==> src/rtl/spim_fifo_if.sv <==
// spim_fifo_if: CPU register-window bus for spim_fifo.
//
// Signals:
//   reg_addr  - 0 selects CTRL, 1 selects DATA
//   reg_wr_en - one-cycle write strobe
//   reg_rd_en - one-cycle read strobe (DATA read pops the RX FIFO)
//   reg_wdata - write data
//   reg_rdata - combinational read data for the current reg_addr
//
// Modports: master (CPU bus decoder side), slave (spim_fifo side).
interface spim_fifo_if;
    logic       reg_addr;
    logic       reg_wr_en;
    logic       reg_rd_en;
    logic [7:0] reg_wdata;
    logic [7:0] reg_rdata;

    modport master (
        output reg_addr, reg_wr_en, reg_rd_en, reg_wdata,
        input  reg_rdata
    );

    modport slave (
        input  reg_addr, reg_wr_en, reg_rd_en, reg_wdata,
        output reg_rdata
    );
endinterface

==> src/rtl/spim_fifo.sv <==
// spim_fifo: SPI master (mode 0) with TX/RX byte FIFOs, NUM_CS chip-selects and a
// programmable SCK divider, driven through a two-register CTRL/DATA window.
//
// Ports:
//   clk6x    - system clock
//   resetn   - asynchronous active-low reset
//   bus      - register window (spim_fifo_if.slave)
//   spi_sck  - SPI clock, idle low
//   spi_mosi - master out
//   spi_miso - master in
//   spi_csn  - active-low chip-selects, one-hot low or all high
//
// Build option: define SPIM_LSB_FIRST_EN to make CTRL[6] (lsb_first) writable and to
// build the LSB-first shift path. Without it CTRL[6] reads 0 and transfers are MSB-first.
module spim_fifo #(
    parameter int unsigned NUM_CS  = 2,
    parameter int unsigned FIFO_AW = 2
) (
    input  logic              clk6x,
    input  logic              resetn,
    spim_fifo_if.slave        bus,
    output logic              spi_sck,
    output logic              spi_mosi,
    input  logic              spi_miso,
    output logic [NUM_CS-1:0] spi_csn
);
    localparam logic [1:0] StIdle  = 2'd0;
    localparam logic [1:0] StShift = 2'd1;
    localparam logic [1:0] StDone  = 2'd2;  // last SCK high phase before the final fall

    localparam logic [FIFO_AW:0] PtrOne = (FIFO_AW + 1)'(1);

    logic ctrl_wr, data_wr, ctrl_rd, data_rd, flush;
    assign ctrl_wr = bus.reg_wr_en & ~bus.reg_addr;
    assign data_wr = bus.reg_wr_en &  bus.reg_addr;
    assign ctrl_rd = bus.reg_rd_en & ~bus.reg_addr;
    assign data_rd = bus.reg_rd_en &  bus.reg_addr;
    assign flush   = ctrl_wr & bus.reg_wdata[7];

    // Control registers
    logic [2:0] cs_sel_q, speed_q;
    logic       rx_ovf_q;
    logic       lsb_first;

    always_ff @(posedge clk6x or negedge resetn) begin
        if (!resetn) begin
            cs_sel_q <= 3'd0;
            speed_q  <= 3'd7;
        end else if (ctrl_wr) begin
            cs_sel_q <= bus.reg_wdata[2:0];
            speed_q  <= bus.reg_wdata[5:3];
        end
    end

    // FIFOs: pointers carry one extra bit to tell full from empty
    logic [FIFO_AW:0] tx_wptr_q, tx_rptr_q, rx_wptr_q, rx_rptr_q;
    logic [7:0]       tx_mem [1 << FIFO_AW];
    logic [7:0]       rx_mem [1 << FIFO_AW];
    logic             tx_empty, tx_full, rx_empty, rx_full;
    logic             tx_push, tx_pop, rx_push, rx_pop, rx_push_ok, ovf_set;
    logic [7:0]       tx_head, rx_head;

    assign tx_empty = (tx_wptr_q == tx_rptr_q);
    assign rx_empty = (rx_wptr_q == rx_rptr_q);
    assign tx_full  = (tx_wptr_q == {~tx_rptr_q[FIFO_AW], tx_rptr_q[FIFO_AW-1:0]});
    assign rx_full  = (rx_wptr_q == {~rx_rptr_q[FIFO_AW], rx_rptr_q[FIFO_AW-1:0]});
    assign tx_head  = tx_mem[tx_rptr_q[FIFO_AW-1:0]];
    assign rx_head  = rx_mem[rx_rptr_q[FIFO_AW-1:0]];

    // A push into a full FIFO is still honoured when a pop frees a slot the same cycle
    assign tx_push    = data_wr & (~tx_full | tx_pop);
    assign rx_pop     = data_rd & ~rx_empty;
    assign rx_push_ok = rx_push & (~rx_full | rx_pop);
    assign ovf_set    = rx_push & rx_full & ~rx_pop;

    always_ff @(posedge clk6x or negedge resetn) begin
        if (!resetn) begin
            tx_wptr_q <= '0;
            tx_rptr_q <= '0;
            rx_wptr_q <= '0;
            rx_rptr_q <= '0;
        end else if (flush) begin
            tx_wptr_q <= '0;
            tx_rptr_q <= '0;
            rx_wptr_q <= '0;
            rx_rptr_q <= '0;
        end else begin
            if (tx_push)    tx_wptr_q <= tx_wptr_q + PtrOne;
            if (tx_pop)     tx_rptr_q <= tx_rptr_q + PtrOne;
            if (rx_push_ok) rx_wptr_q <= rx_wptr_q + PtrOne;
            if (rx_pop)     rx_rptr_q <= rx_rptr_q + PtrOne;
        end
    end

    logic [7:0] rx_sh_q;

    always_ff @(posedge clk6x) begin
        if (tx_push)    tx_mem[tx_wptr_q[FIFO_AW-1:0]] <= bus.reg_wdata;
        if (rx_push_ok) rx_mem[rx_wptr_q[FIFO_AW-1:0]] <= rx_sh_q;
    end

    // Sticky overflow; a set wins over a same-cycle CTRL read clear
    always_ff @(posedge clk6x or negedge resetn) begin
        if (!resetn) rx_ovf_q <= 1'b0;
        else         rx_ovf_q <= ovf_set | (rx_ovf_q & ~ctrl_rd);
    end

    // Shift path
    logic [7:0] tx_sh_q, tx_sh_next, rx_sh_next;
    logic       first_bit, next_bit;

`ifdef SPIM_LSB_FIRST_EN
    logic lsb_first_q;

    always_ff @(posedge clk6x or negedge resetn) begin
        if (!resetn)      lsb_first_q <= 1'b0;
        else if (ctrl_wr) lsb_first_q <= bus.reg_wdata[6];
    end

    assign lsb_first  = lsb_first_q;
    assign first_bit  = lsb_first_q ? tx_head[0] : tx_head[7];
    assign next_bit   = lsb_first_q ? tx_sh_q[1] : tx_sh_q[6];
    assign tx_sh_next = lsb_first_q ? {1'b0, tx_sh_q[7:1]} : {tx_sh_q[6:0], 1'b0};
    assign rx_sh_next = lsb_first_q ? {spi_miso, rx_sh_q[7:1]} : {rx_sh_q[6:0], spi_miso};
`else
    logic unused_lsb;
    assign unused_lsb = bus.reg_wdata[6] ^ tx_sh_q[7];

    assign lsb_first  = 1'b0;
    assign first_bit  = tx_head[7];
    assign next_bit   = tx_sh_q[6];
    assign tx_sh_next = {tx_sh_q[6:0], 1'b0};
    assign rx_sh_next = {rx_sh_q[6:0], spi_miso};
`endif

    // Engine
    logic [1:0]        state_q, state_d;
    logic              sck_q, sck_d, mosi_q, mosi_d;
    logic [NUM_CS-1:0] csn_q, csn_d, csn_dec;
    logic [6:0]        div_q, div_d, half_m1;
    logic [2:0]        bit_cnt_q, bit_cnt_d;
    logic [7:0]        tx_sh_d, rx_sh_d;
    logic              cs_valid, half_done, busy;

    assign half_m1   = 7'((8'd1 << speed_q) - 8'd1);
    assign half_done = (div_q == half_m1);
    assign cs_valid  = (cs_sel_q != 3'd0) && (32'(cs_sel_q) <= NUM_CS);
    assign busy      = (state_q != StIdle) | ~tx_empty;

    always_comb begin
        csn_dec = '1;
        for (int unsigned k = 0; k < NUM_CS; k++) begin
            if (32'(cs_sel_q) == k + 1) csn_dec[k] = 1'b0;
        end
    end

    always_comb begin
        state_d   = state_q;
        sck_d     = sck_q;
        mosi_d    = mosi_q;
        div_d     = div_q;
        bit_cnt_d = bit_cnt_q;
        tx_sh_d   = tx_sh_q;
        rx_sh_d   = rx_sh_q;
        tx_pop    = 1'b0;
        rx_push   = 1'b0;
        // chip-selects only follow cs_sel between bytes
        csn_d     = (state_q == StIdle) ? csn_dec : csn_q;
        if (flush) begin
            state_d = StIdle;
            sck_d   = 1'b0;
            div_d   = '0;
        end else begin
            unique case (state_q)
                StIdle: begin
                    if (!tx_empty && cs_valid) begin
                        tx_pop    = 1'b1;
                        tx_sh_d   = tx_head;
                        mosi_d    = first_bit;
                        div_d     = '0;
                        bit_cnt_d = '0;
                        state_d   = StShift;
                    end
                end
                StShift: begin
                    if (half_done) begin
                        div_d = '0;
                        sck_d = ~sck_q;
                        if (!sck_q) begin
                            rx_sh_d   = rx_sh_next;
                            bit_cnt_d = bit_cnt_q + 3'd1;
                            if (bit_cnt_q == 3'd7) state_d = StDone;
                        end else begin
                            tx_sh_d = tx_sh_next;
                            mosi_d  = next_bit;
                        end
                    end else begin
                        div_d = div_q + 7'd1;
                    end
                end
                StDone: begin
                    if (half_done) begin
                        div_d   = '0;
                        sck_d   = 1'b0;
                        rx_push = 1'b1;
                        state_d = StIdle;
                    end else begin
                        div_d = div_q + 7'd1;
                    end
                end
                default: state_d = StIdle;
            endcase
        end
    end

    always_ff @(posedge clk6x or negedge resetn) begin
        if (!resetn) begin
            state_q   <= StIdle;
            sck_q     <= 1'b0;
            mosi_q    <= 1'b0;
            csn_q     <= '1;
            div_q     <= '0;
            bit_cnt_q <= '0;
            tx_sh_q   <= '0;
            rx_sh_q   <= '0;
        end else begin
            state_q   <= state_d;
            sck_q     <= sck_d;
            mosi_q    <= mosi_d;
            csn_q     <= csn_d;
            div_q     <= div_d;
            bit_cnt_q <= bit_cnt_d;
            tx_sh_q   <= tx_sh_d;
            rx_sh_q   <= rx_sh_d;
        end
    end

    assign spi_sck  = sck_q;
    assign spi_mosi = mosi_q;
    assign spi_csn  = csn_q;

    assign bus.reg_rdata = bus.reg_addr ? (rx_empty ? 8'hFF : rx_head)
                                        : {rx_ovf_q, lsb_first, rx_empty, tx_full, busy, cs_sel_q};
endmodule
==> src/flat_wrapper.sv <==
// flat-port wrapper written by rule: the top's interface ports become plain ports
module spim_fifo_flat 
#(
    parameter int unsigned NUM_CS  = 2,
    parameter int unsigned FIFO_AW = 2
)
  (clk6x, resetn, spi_sck, spi_mosi, spi_miso, spi_csn, bus_reg_addr, bus_reg_wr_en, bus_reg_rd_en, bus_reg_wdata, bus_reg_rdata);
  spim_fifo_if bus_i ();
  input  logic clk6x;
  input  logic resetn;
  output logic spi_sck;
  output logic spi_mosi;
  input  logic spi_miso;
  output logic [NUM_CS-1:0] spi_csn;
  input wire logic [$bits(bus_i.reg_addr)-1:0] bus_reg_addr;
  input wire logic [$bits(bus_i.reg_wr_en)-1:0] bus_reg_wr_en;
  input wire logic [$bits(bus_i.reg_rd_en)-1:0] bus_reg_rd_en;
  input wire logic [$bits(bus_i.reg_wdata)-1:0] bus_reg_wdata;
  output wire logic [$bits(bus_i.reg_rdata)-1:0] bus_reg_rdata;
  assign bus_i.reg_addr = bus_reg_addr;
  assign bus_i.reg_wr_en = bus_reg_wr_en;
  assign bus_i.reg_rd_en = bus_reg_rd_en;
  assign bus_i.reg_wdata = bus_reg_wdata;
  assign bus_reg_rdata = bus_i.reg_rdata;
  spim_fifo #(.NUM_CS(NUM_CS), .FIFO_AW(FIFO_AW)) u_core (.clk6x(clk6x), .resetn(resetn), .bus(bus_i), .spi_sck(spi_sck), .spi_mosi(spi_mosi), .spi_miso(spi_miso), .spi_csn(spi_csn));
endmodule
==> config.mk <==
export PLATFORM = asap7
export DESIGN_NAME = spim_fifo_flat
export DESIGN_NICKNAME = d
export VERILOG_FILES = /design/src/rtl/spim_fifo_if.sv /design/src/rtl/spim_fifo.sv /design/src/flat_wrapper.sv
export SDC_FILE = /design/constraint.sdc
export NUM_CORES = 1
export LEC_CHECK = 0
export BUFFER_PORTS_ARGS = -buffer_cell BUFx2_ASAP7_75t_R
export CELL_PAD_IN_SITES_DETAIL_PLACEMENT = 0
export CELL_PAD_IN_SITES_GLOBAL_PLACEMENT = 1
export CORE_MARGIN = 0.5
export CORE_UTILIZATION = 45
export CORNER = BC
export DETAILED_ROUTE_END_ITERATION = 16
export GPL_ROUTABILITY_DRIVEN = 0
export PLACE_DENSITY = 0.82
export RECOVER_POWER = 25
export SLEW_MARGIN = 10
export SYNTH_ARGS = -nofsm -noshare
export SYNTH_HDL_FRONTEND = slang
export SYNTH_SLANG_ARGS = --single-unit
==> constraint.sdc <==
# times in ps, capacitances in fF
create_clock -name clk6x -period 220 [get_ports clk6x]
set_input_delay 22 -clock clk6x [delete_from_list [all_inputs] [get_ports clk6x]]
set_output_delay 22 -clock clk6x [all_outputs]
set_load 2 [all_outputs]
### Yosys cells after proc, flatten, opt, wreduce, memory -nomap -nowiden

Memory sizes are Yosys's and may differ from the RTL's.
Cells that the tools add are included.
W data, S select, Z words.

| storage, ports and cells | value |
|---|---|
| register bits after elaboration | 50 |
| bits in writable memories | 64 |
| input bits | 14 |
| word-level logic and storage cells | 140 |
| memories | 2 |

| cells by class | value |
|---|---|
| $add $sub $neg | 7 |
| $lt $le $gt $ge | 1 |
| eq/ne operators | 19 |
| shift-type cells | 1 |
| mux-type cells | 49 |
| bitwise gates (word level) | 26 |
| reductions and logical operators | 20 |

Memories:

| memory | words | bits a word | rd ports | clocked after memory_dff | write ports | line | RTL |
|---|---|---|---|---|---|---|---|
| u_core.rx_mem | 4 | 8 | 1 | 0 | 1 | spim_fifo.sv:58 | `logic [7:0] rx_mem [1 << FIFO_AW];` |
| u_core.tx_mem | 4 | 8 | 1 | 0 | 1 | spim_fifo.sv:57 | `logic [7:0] tx_mem [1 << FIFO_AW];` |

Operator list:

| kind | number |
|---|---|
| $mux W7 | 6 |
| $mux W3 | 11 |
| $pmux W7 S2 | 2 |
| $mux W1 | 18 |
| $mux W8 | 2 |
| $add A3 B1 Y3 const B | 5 |
| $reduce_and A5 Y1 | 3 |
| $eq A3 B3 Y1 | 4 |
| $mux W2 | 6 |
| $reduce_bool A2 Y1 | 6 |
| $and A1 B1 Y1 | 11 |
| $not A1 Y1 | 11 |
| $ne A3 B1 Y1 const B | 3 |
| $reduce_bool A3 Y1 | 3 |
| $add A7 B1 Y7 const B | 1 |
| $eq A7 B7 Y1 | 1 |
| $shl A1 B3 Y7 const A | 1 |
| $sub A7 B1 Y7 const B | 1 |
| $ne A3 B2 Y1 const B | 2 |
| $pmux W2 S3 | 1 |
| $pmux W3 S2 | 1 |
| $ne A2 B1 Y1 const B | 2 |
| $ne A2 B2 Y1 const B | 2 |
| $or A1 B1 Y1 | 4 |
| 14 further kinds | 16 |

### Longest topological paths before layout

Gate-level depths: netlist (run 1).

| depth | value |
|---|---|
| word-level depth | 10 |
| depth in mapped cells | 10 |
| gate-level depth less buffers | 7 |

### Worst setup path after synthesis (run 1)

OpenSTA, ideal clock, no wires.

| timing | value |
|---|---|
| path kind | flip-flop to flip-flop |
| from | register u_core.rx_wptr_q[0] |
| to | register u_core.rx_wptr_q[2] |
| library setup time | 14.6 ps |
| arrival | 229.0 ps |
| slack | -23.6 ps |
| stages on the path, launching flop included | 9 |
| buffers on the path | 1 |
| period minus slack after synthesis | 243.6 ps |
| cells stage by stage | DFFASRHQNx1 -> XNOR2x2 -> AND4x1 -> OR4x1 -> OR2x2 -> OR3x1 -> BUFx3 -> XOR2x2 -> AND2x2 |

| on the way | value |
|---|---|
| longest elaborated chain between the ends | 6 |

Ends and longest elaborated chain:

| item | line | RTL |
|---|---|---|
| start, declared | spim_fifo.sv:56 | `logic [FIFO_AW:0] tx_wptr_q, tx_rptr_q, rx_wptr_q, rx_rptr_q;` |
| start signal, assigned | spim_fifo.sv:90 | `if (rx_push_ok) rx_wptr_q <= rx_wptr_q + PtrOne;` |
| $eq A3 B3 Y1 | spim_fifo.sv:64 | `assign rx_empty = (rx_wptr_q == rx_rptr_q);` |
| $not A1 Y1 | spim_fifo.sv:72 | `assign rx_pop = data_rd & ~rx_empty;` |
| $and A1 B1 Y1 | spim_fifo.sv:72 |  |
| $or A1 B1 Y1 | spim_fifo.sv:73 | `assign rx_push_ok = rx_push & (~rx_full \| rx_pop);` |
| $and A1 B1 Y1 | spim_fifo.sv:73 |  |
| $reduce_bool A2 Y1 (no source line) | -- |  |

Parallel ways exist; a longest one is shown, timed or not. The select of a mux whose other input is x is not followed.
A chain may end at the register's enable or synchronous reset.

### Final worst setup path (run 1)

| timing | value |
|---|---|
| from | register u_core.rx_rptr_q[1] |
| to | output bus_reg_rdata[0] |

| on the way | value |
|---|---|
| longest elaborated chain between the ends | 3 |

Ends and longest elaborated chain:

| item | line | RTL |
|---|---|---|
| start, declared | spim_fifo.sv:56 |  |
| start signal, assigned | spim_fifo.sv:91 | `if (rx_pop) rx_rptr_q <= rx_rptr_q + PtrOne;` |
| $mem_v2 Z4 W8 or $eq A3 B3 Y1 (tied branches) | -- |  |
| $mux W8 * (2 in a row) | spim_fifo.sv:242 | `assign bus.reg_rdata = bus.reg_addr ? (rx_empty ? 8'hFF : rx_head)` |
| end, declared | flat_wrapper.sv:19 | `output wire logic [$bits(bus_i.reg_rdata)-1:0] bus_reg_rdata;` |

Every way passes the cells marked *; elsewhere a longest branch is shown, timed or not.

==> results.json, run 1 <==
{
  "clock_latency_ps": 64,
  "r2r-end": "u_core.tx_sh_q[0]",
  "die_w_microns": 14.9,
  "hp-class": "in2reg",
  "synth.top_cell.area_share_pct": 21.9,
  "grt_pass1_wl_microns": 2940,
  "endpoint_kind": "output port",
  "power_w": 0.00413,
  "maxCapViolations": 0,
  "syn_area_sq_um": 86.7,
  "final_cell_area_sq_um": 112,
  "fin_cells": 920,
  "r2r_setup_slack_ps": -25,
  "setup_slack_ps": -44.3,
  "slew_violations": 0,
  "worstPathRequired_ps": 198,
  "path_class": "reg2out",
  "wl_per_cell_microns": 2.06,
  "synthTopCellsByArea": "DFFASRHQNx1, DFFHQNx1, AND2x2",
  "crit_fanout": 35,
  "worst_ir_drop_vdd_mv": 13.1,
  "violations": "setup timing",
  "grtUsageTotal_pct": 10.5,
  "ioPinCount": 26,
  "start_kind": "flip-flop",
  "outcome": "finished with violations",
  "period_share_pct": 120,
  "final_core_util_pct": 59.0,
  "synth_common_cells": "AND2x2, DFFHQNx1, AO21x1",
  "reg2reg_depth": 9,
  "drt_wl_total_microns": 1890,
  "grt_pass1_vias": 6003,
  "tritoncts": "done",
  "grt-ovfl-total": 0,
  "htreeDepth": 4,
  "worst_slew_pin_slew_ps": 107,
  "final-hold-violation-count": 0,
  "yosysSeqAreaShare_pct": 43.4,
  "cts_made_buffers": 17,
  "via_count": 6361,
  "diodes": 0,
  "io_buffer_count": 25,
  "dp_cells": 833,
  "path_clk_slew_ps": 11,
  "cts-root-buf": "BUFx4",
  "drc": 0,
  "dr.pass1.iters": 4,
  "grt_max_degree": 36,
  "relSlewSlack_pct": 66.6,
  "ys_async_sr_fraction_pct": 43.9,
  "post-place-ws_ps": -22.7,
  "drive_gt1_share_pct": 46.1,
  "post-route-min-period_ps": 264,
  "syn_inst": 627,
  "area_growth_pct": 29.6,
  "p_per_area_nw_per_um2": 36800,
  "critPathArrivalTime_ps": 242,
  "die_h_microns": 14.9,
  "skew_ps": 5.61,
  "hpwl_microns": 1210,
  "cts.path.max_buffers": 2,
  "core_area_sq_um": 190,
  "start_util_pct": 45.5,
  "worstReg2RegStart": "u_core.speed_q[0]",
  "synth.avg_cell_area_sq_um": 0.138,
  "synth_flop_cell": "DFFHQNx1",
  "tritoncts_num_sinks": 114,
  "cp-endpoint": "bus_reg_rdata[0]",
  "die-area_sq_um": 221,
  "crit_start": "u_core.rx_rptr_q[1]",
  "ys_types": 38,
  "drt-initial-drc-count": 121,
  "synth.most_common_cell": "AND2x2",
  "max_freq_mhz": 3780,
  "postRouteAntennaNets": 0,
  "rows": 51,
  "yosysWarnings": 1,
  "vias_per_cell": 6.91,
  "place_area_sq_um": 97.2,
  "setup_violations": 106,
  "synth_top_area_cell": "DFFASRHQNx1",
  "nets": 819,
  "rsz0062_at_grt": "yes",
  "power.leakage_nw": 74.0,
  "synth_seq_cells": 114
}
cell type report:
| class | instances | area [sq um] |
|---|---|---|
| fill | 900 | 78.0 |
| multi-input combinational | 421 | 47.1 |
| sequential | 114 | 37.6 |
| timing repair buffer | 150 | 14.0 |
| clock buffer | 25 | 5.51 |
| tap | 102 | 2.97 |
| inverter | 51 | 2.29 |
| tie | 50 | 2.19 |
| clock inverter | 7 | 0.627 |
critical path, stage by stage, from the launching register on:
cell	delay [ps]
DFFASRHQNx1	49
BUFx10	25
NAND2x1	9
OA211x2	27
OR4x1	27
OA21x2	14
BUFx3	14
cell families after synthesis:
family	Yosys count	share of synthesized area, %
compound gates	184	23.3
xor+xnor	17	3.18
buf+inv	93	7.35
flops	114	43.4
other cells	1	0.0505
simple gates	218	22.8
layout by cell type, fill, tap and decap left out, types with 3 or more instances in the layout:
master,instances
BUFx10,17
NOR2x2,17
BUFx2,52
BUFx24,3
INVx3,4
AOI211x1,7
AOI21x1,42
AND4x1,3
OAI21x1,13
AO21x1,57
AO21x2,4
OAI22x1,3
AND3x1,14
INVx2,4
BUFx6f,20
OR3x1,12
XOR2x2,6
AND3x4,4
OR4x1,13
DFFASRHQNx1,50
DFFHQNx1,64
AND2x2,37
BUFx3,75
XNOR2x2,9
INVx1,47
NAND2x2,8
OA211x2,26
NAND2x1,39
AND2x4,32
OA21x2,25
OR2x2,11
NOR2x1,19
TIEHIx1,50
timing repair:
item | CTS | global route
hold buffers | 30 | 0
resized for setup | 56 | 40
setup buffers | 11 | 9
cloned | 5 | 2
setup endpoints to repair | 91 | 109
endpoints found under the hold margin | 62 | 0
pin swaps | 24 | 19
how the worst min path moves through the flow:
stage / from / end / cells after the start
after floorplan: resetn / u_core.speed_q[0] / 0
after global placement: u_core.tx_mem[3][7] / u_core.tx_mem[3][7] / 1
after detailed placement: u_core.tx_mem[3][6] / u_core.tx_mem[3][6] / 1
after CTS: bus_reg_wdata[6] / u_core.tx_mem[0][6] / 4
after global routing: bus_reg_rd_en / u_core.rx_ovf_q / 5
final: bus_reg_wdata[6] / u_core.tx_mem[3][6] / 5
where the power goes:
group	internal, W	switching, W
registers	0.00109	0.000211
logic	0.000972	0.000759
clock network	0.000729	0.000371
layer usage:
metal / wire [microns] / global-route usage (%) / part of all wire (%) / up-vias
M1: - / - / - / 2407
M2: 693 / 23.0 / 37 / 3573
M3: 1010 / 22.9 / 53 / 334
M4: 154 / 2.36 / 8.1 / 47
M5: 35 / 2.70 / 1.8 / 0
M6: 0 / 0 / 0 / 0
M7: 0 / 0 / 0 / -
state kept, by name, summed over array words and instances (netlist names):
name / flops
u_core.rx_mem: 32
u_core.tx_mem: 32
u_core.rx_sh_q: 8
u_core.div_q: 7
u_core.tx_sh_q: 7
u_core.bit_cnt_q: 3
u_core.cs_sel_q: 3
u_core.rx_rptr_q: 3
u_core.rx_wptr_q: 3
u_core.speed_q: 3
u_core.tx_rptr_q: 3
u_core.tx_wptr_q: 3
u_core.spi_csn: 2
u_core.state_q: 2
u_core.rx_ovf_q: 1
u_core.spi_mosi: 1
u_core.spi_sck: 1
per-stage QoR:
step	hold slack, ps	setup TNS [ps]
6_report	1.20	-1614
5_1_grt	0.927	-1995
4_1_cts	0.830	-961
3_5_place_dp	35.0	-1008
3_3_place_gp	34.7	-614
2_1_floorplan	-3.79	-798
Note: power is estimated with default switching activity, not from simulation.
==> run 2, diff against run 1 <==
--- a/config.mk
+++ b/config.mk
@@ -13,9 +13,9 @@
 export CORNER = BC
 export DETAILED_ROUTE_END_ITERATION = 16
 export GPL_ROUTABILITY_DRIVEN = 0
+export GPL_TIMING_DRIVEN = 0
 export PLACE_DENSITY = 0.82
 export RECOVER_POWER = 25
-export SLEW_MARGIN = 10
 export SYNTH_ARGS = -nofsm -noshare
 export SYNTH_HDL_FRONTEND = slang
 export SYNTH_SLANG_ARGS = --single-unit
==> results.json, run 2 (synthesized netlist as in run 1, its figures left out) <==
{
  "max_freq_mhz": 3970,
  "path_clk_slew_ps": 11,
  "maxCapViolations": 0,
  "final_common_cell": "BUFx2",
  "postRouteAntennaNets": 0,
  "r2r_setup_slack_ps": -32,
  "drt_wl_total_microns": 1830,
  "mostFrequentLayoutCells": "BUFx2, DFFHQNx1, AO21x1",
  "post-route-min-period_ps": 252,
  "path_delay_family": "simple AND/OR/NAND/NOR gates",
  "worst_ir_drop_vdd_mv": 12.0,
  "dp_cells": 802,
  "wl_m2_microns": 696,
  "power_w": 0.00411,
  "relSlewSlack_pct": 38.0,
  "hp-class": "in2async",
  "tritoncts_num_sinks": 114,
  "drive_gt1_share_pct": 46.1,
  "htreeDepth": 4,
  "rows": 51,
  "core_area_sq_um": 190,
  "route.m3.wl_microns": 958,
  "ioPinCount": 26,
  "switchingPower_w": 0.00134,
  "p_int_w": 0.00276,
  "dr.pass1.iters": 3,
  "start_util_pct": 45.5,
  "via_count": 6274,
  "drt-initial-drc-count": 127,
  "reg2reg_depth": 8,
  "outcome": "finished with violations",
  "grt_max_degree": 51,
  "skew_ps": 6.09,
  "endpoint_kind": "flip-flop",
  "diodes": 0,
  "tritoncts": "done",
  "die-area_sq_um": 221,
  "violations": "hold timing, setup timing",
  "worst_slew_pin_slew_ps": 198,
  "final-hold-violation-count": 2,
  "crit_buf_inv": 1,
  "rsz0062_at_grt": "yes",
  "die_h_microns": 14.9,
  "hpwl_microns": 1180,
  "r2r-end": "u_core.rx_mem[1][6]",
  "regArea_sq_um": 37.6,
  "slowest_delay_ps": 54,
  "clock_latency_ps": 63,
  "crit_path_top_delay_cell": "DFFASRHQNx1",
  "grtUsageTotal_pct": 10.4,
  "die_w_microns": 14.9,
  "setup_violations": 110,
  "nFillCells": 926,
  "nets": 818,
  "cts-root-buf": "BUFx4",
  "vias_per_cell": 6.83,
  "combPwrFrac_pct": 43.6,
  "multi_input_area_sq_um": 46.7,
  "crit_top_cell": "OR3x1",
  "start_kind": "flip-flop",
  "grt_pass1_vias": 5958,
  "wl_m4_microns": 129,
  "io_buffer_count": 24,
  "holdWs_ps": -4.08,
  "grt_pass1_wl_microns": 2910,
  "final_cell_area_sq_um": 113,
  "fin_cells": 919,
  "critPathArrivalTime_ps": 301,
  "worstPathRequired_ps": 269,
  "place_area_sq_um": 94.4,
  "swShare_pct": 32.7,
  "area_growth_pct": 30.4,
  "power.leakage_nw": 77.1,
  "drc": 0,
  "pwr-share-seq_pct": 30.9,
  "worstReg2RegStart": "u_core.speed_q[1]",
  "p_per_area_nw_per_um2": 36300,
  "path_cells": "OR3x1 -> XOR2x2 -> OR3x1 -> AO211x2 -> BUFx6f -> OR3x2 -> AND2x4 -> AOI21x1",
  "wl_per_cell_microns": 1.99,
  "setup_slack_ps": -32.0,
  "post-place-ws_ps": -43.2,
  "period_share_pct": 115,
  "crit_fanout": 8,
  "p_clk_share_pct": 25.4,
  "grt-ovfl-total": 0,
  "cts.path.max_buffers": 2,
  "cts_made_buffers": 17,
  "slew_violations": 0,
  "path_class": "reg2reg"
}
## run 2: cell types whose count changed in the layout (fill, tap and decap cells not counted), moves of 3 or more
cell,change
NOR2x1,-3
BUFx12f,+5
AND3x4,-3
BUFx3,-33
AND2x2,+3
NOR2x2,+3
BUFx6f,+14
AND2x4,-3
BUFx2,+14
INVx2,-3
## run 2: stage by stage
step                util (%)  TNS, ps
global placement        49.6    -2326
finish                  59.4    -2241
global route            59.4    -2890
floorplan                  -     -798
detailed placement      49.6    -2546
CTS                     58.2    -2250
## run 2: area by class of cell
class	count	area share, %
plain buffers	39	4.08
clock buffers	24	4.54
clock inverters	8	0.632
inverters	51	2.01
multi-input cells	420	41.3
flip-flops and latches	114	33.3
well taps	102	2.63
tie cells	50	1.93
repair buffers	111	9.57
## run 2: worst max path at each step
stage               slack (ps)                  end                 from  depth (start not counted)
CTS                        -32     bus_reg_rdata[3]  u_core.rx_rptr_q[1]                          7
finish                     -32  u_core.rx_mem[1][6]    u_core.speed_q[1]                          8
detailed placement         -43  u_core.tx_mem[2][6]  u_core.tx_wptr_q[0]                          9
global route               -40  u_core.rx_mem[0][1]    u_core.speed_q[1]                          8
global placement           -42  u_core.tx_mem[2][6]  u_core.tx_wptr_q[0]                          9
floorplan                  -23  u_core.tx_mem[2][5]  u_core.tx_wptr_q[0]                          9
## run 2: power by group through the flow
stage | Combinational [W] | Clock (W) | Sequential (W)
2_1_floorplan | 0.00130 | 0 | 0.00126
3_3_place_gp | 0.00146 | 0 | 0.00127
3_5_place_dp | 0.00147 | 0 | 0.00128
4_1_cts | 0.00173 | 0.00105 | 0.00127
5_1_grt | 0.00186 | 0.00108 | 0.00128
6_report | 0.00179 | 0.00104 | 0.00127
## run 2: repair_timing
action                                  4_1_cts  5_1_grt
pin swaps                                    35       19
resized for setup                            79       24
endpoints found under the setup margin      108      109
hold buffers                                 27        3
setup buffers                                40       13
gates cloned                                  6        0
hold endpoints to repair                     46        3
## run 2: per-layer routing
metal  up-vias  track usage, %  share of wire, %
M7           -               0                 0
M6           0               0                 0
M5           0            2.92               2.2
M4          61            2.58               7.1
M3         298            22.0                52
M2        3512            22.8                38
M1        2403               -                 -
==> run 3, diff against run 2 <==
--- a/config.mk
+++ b/config.mk
@@ -9,12 +9,12 @@
 export CELL_PAD_IN_SITES_DETAIL_PLACEMENT = 0
 export CELL_PAD_IN_SITES_GLOBAL_PLACEMENT = 1
 export CORE_MARGIN = 0.5
-export CORE_UTILIZATION = 45
+export CORE_UTILIZATION = 50
 export CORNER = BC
 export DETAILED_ROUTE_END_ITERATION = 16
 export GPL_ROUTABILITY_DRIVEN = 0
 export GPL_TIMING_DRIVEN = 0
-export PLACE_DENSITY = 0.82
+export PLACE_DENSITY = 0.86
 export RECOVER_POWER = 25
 export SYNTH_ARGS = -nofsm -noshare
 export SYNTH_HDL_FRONTEND = slang
==> constraint.sdc (replaced) <==
# times in ps, capacitances in fF
create_clock -name clk6x -period 255 [get_ports clk6x]
set_input_delay 25.5 -clock clk6x [delete_from_list [all_inputs] [get_ports clk6x]]
set_output_delay 25.5 -clock clk6x [all_outputs]
set_load 2 [all_outputs]
==> results.json, run 3 (synthesized netlist as in run 1, its figures left out) <==
{
  "swShare_pct": 34.0,
  "via_count": 6098,
  "wl_per_cell_microns": 1.99,
  "io_buffer_count": 24,
  "place_area_sq_um": 93.4,
  "p_int_w": 0.00216,
  "drt_wl_total_microns": 1740,
  "postRouteAntennaNets": 0,
  "tritoncts": "done",
  "drt-initial-drc-count": 152,
  "die-area_sq_um": 201,
  "max_freq_mhz": 3840,
  "core_area_sq_um": 170,
  "crit_buf_inv": 2,
  "outcome": "finished with violations",
  "area_growth_pct": 19.7,
  "path_clk_slew_ps": 11,
  "post-route-min-period_ps": 260,
  "grt_max_degree": 51,
  "final-hold-violation-count": 0,
  "setup_violations": 7,
  "relSlewSlack_pct": 34.3,
  "grt_pass1_vias": 5557,
  "critPathArrivalTime_ps": 312,
  "die_h_microns": 14.2,
  "switchingPower_w": 0.00111,
  "path_class": "reg2reg",
  "dp_cells": 796,
  "cts-root-buf": "BUFx4",
  "grt-ovfl-total": 0,
  "slew_violations": 0,
  "hpwl_microns": 1170,
  "ioPinCount": 26,
  "final_common_cell": "AND2x2",
  "nets": 781,
  "rsz0062_at_grt": "yes",
  "pwr-share-seq_pct": 33.0,
  "fin_cells": 876,
  "reg2reg_depth": 9,
  "setup_slack_ps": -5.23,
  "vias_per_cell": 6.96,
  "worst_slew_pin_slew_ps": 210,
  "crit_top_cell": "BUFx6f",
  "hp-class": "in2reg",
  "route.m3.wl_microns": 847,
  "crit_fanout": 5,
  "whs_path_depth": 4,
  "drive_gt1_share_pct": 39.5,
  "nFillCells": 879,
  "maxCapViolations": 0,
  "clock_latency_ps": 62,
  "cts.path.max_buffers": 2,
  "p_per_area_nw_per_um2": 31600,
  "crit_cells": 9,
  "regArea_sq_um": 37.6,
  "holdWs_ps": 2.70,
  "tritoncts_num_sinks": 114,
  "start_kind": "flip-flop",
  "endpoint_kind": "flip-flop",
  "crit_path_top_delay_cell": "DFFASRHQNx1",
  "p_clk_share_pct": 24.8,
  "die_w_microns": 14.2,
  "wl_m4_microns": 177,
  "path_cells": "XNOR2x2 -> AND3x4 -> OR4x2 -> AO21x1 -> OR3x1 -> BUFx6f -> BUFx6f -> NAND2x1 -> OA21x2",
  "dr.pass1.iters": 4,
  "drc": 0,
  "diodes": 0,
  "wl_m2_microns": 678,
  "grt_pass1_wl_microns": 2710,
  "mostFrequentLayoutCells": "AND2x2, DFFHQNx1, BUFx2",
  "final_core_util_pct": 61.0,
  "post-place-ws_ps": -9.37,
  "power.leakage_nw": 64.2,
  "path_delay_family": "simple AND/OR/NAND/NOR gates",
  "start_util_pct": 51.0,
  "htreeDepth": 4,
  "skew_ps": 3.93,
  "combPwrFrac_pct": 42.3,
  "worst_ir_drop_vdd_mv": 10.1,
  "violations": "setup timing",
  "cts_made_buffers": 17,
  "final_cell_area_sq_um": 104,
  "grtUsageTotal_pct": 11.0,
  "slowest_delay_ps": 50,
  "period_share_pct": 102,
  "worstPathRequired_ps": 307,
  "multi_input_area_sq_um": 43.3,
  "rows": 48
}
## run 3: per-stage QoR
step / power [W] / TNS [ps]
2_1_floorplan: 0.00220 / 0
3_3_place_gp: 0.00235 / -16.1
3_5_place_dp: 0.00236 / -25.2
4_1_cts: 0.00322 / -0.417
5_1_grt: 0.00338 / -113
6_report: 0.00328 / -30.0
## run 3: worst min-delay path, stage by stage
cell	delay [ps]
BUFx2	10
BUFx2	14
AND3x1	12
AO21x1	12
## run 3: layout make-up
type                            instances  area share, %
Tie cell                               50           2.11
Multi-Input combinational cell        420           41.7
Clock inverter                         13           1.35
Sequential cell                       114           36.2
Inverter                               51           2.15
Buffer                                 39           4.07
Clock buffer                           19           3.89
Timing Repair Buffer                   74           5.77
Tap cell                               96           2.70
## run 3: final timing paths
| check | from | endpoint | slack (ps) |
|---|---|---|---|
| min | bus_reg_wdata[1] | u_core.cs_sel_q[1] | 3 |
| min reg2reg | u_core.tx_mem[3][4] | u_core.tx_mem[3][4] | 35 |
| min in group asynchronous | resetn | u_core.rx_wptr_q[2] | 5 |
| max reg2reg | u_core.tx_rptr_q[0] | u_core.tx_mem[2][3] | -5 |
| max in group asynchronous | resetn | u_core.speed_q[2] | 158 |
| max | u_core.tx_rptr_q[0] | u_core.tx_mem[2][3] | -5 |
## run 3: layer usage
layer	GRT usage [%]	share of wire (%)	vias to the layer above
M7	0	0	-
M6	0	0	0
M5	2.90	2.1	0
M4	2.64	10	44
M3	21.3	49	359
M2	27.2	39	3365
M1	-	-	2330
## run 3: what timing repair did
action | in CTS | in global routing
pin swaps | 2 | 15
resized for setup | 12 | 14
endpoints found under the hold margin | 42 | 0
endpoints found under the setup margin | 29 | 45
setup buffers | 6 | 18
hold buffers | 23 | 0
cloned | 0 | 4
## run 3: power groups by stage
stage	clock, W	combinational, W	sequential (W)
floorplan	0	0.00111	0.00108
detailed placement	0	0.00126	0.00110
global placement	0	0.00125	0.00110
finish	0.000812	0.00139	0.00108
global route	0.000845	0.00144	0.00109
CTS	0.000820	0.00132	0.00108
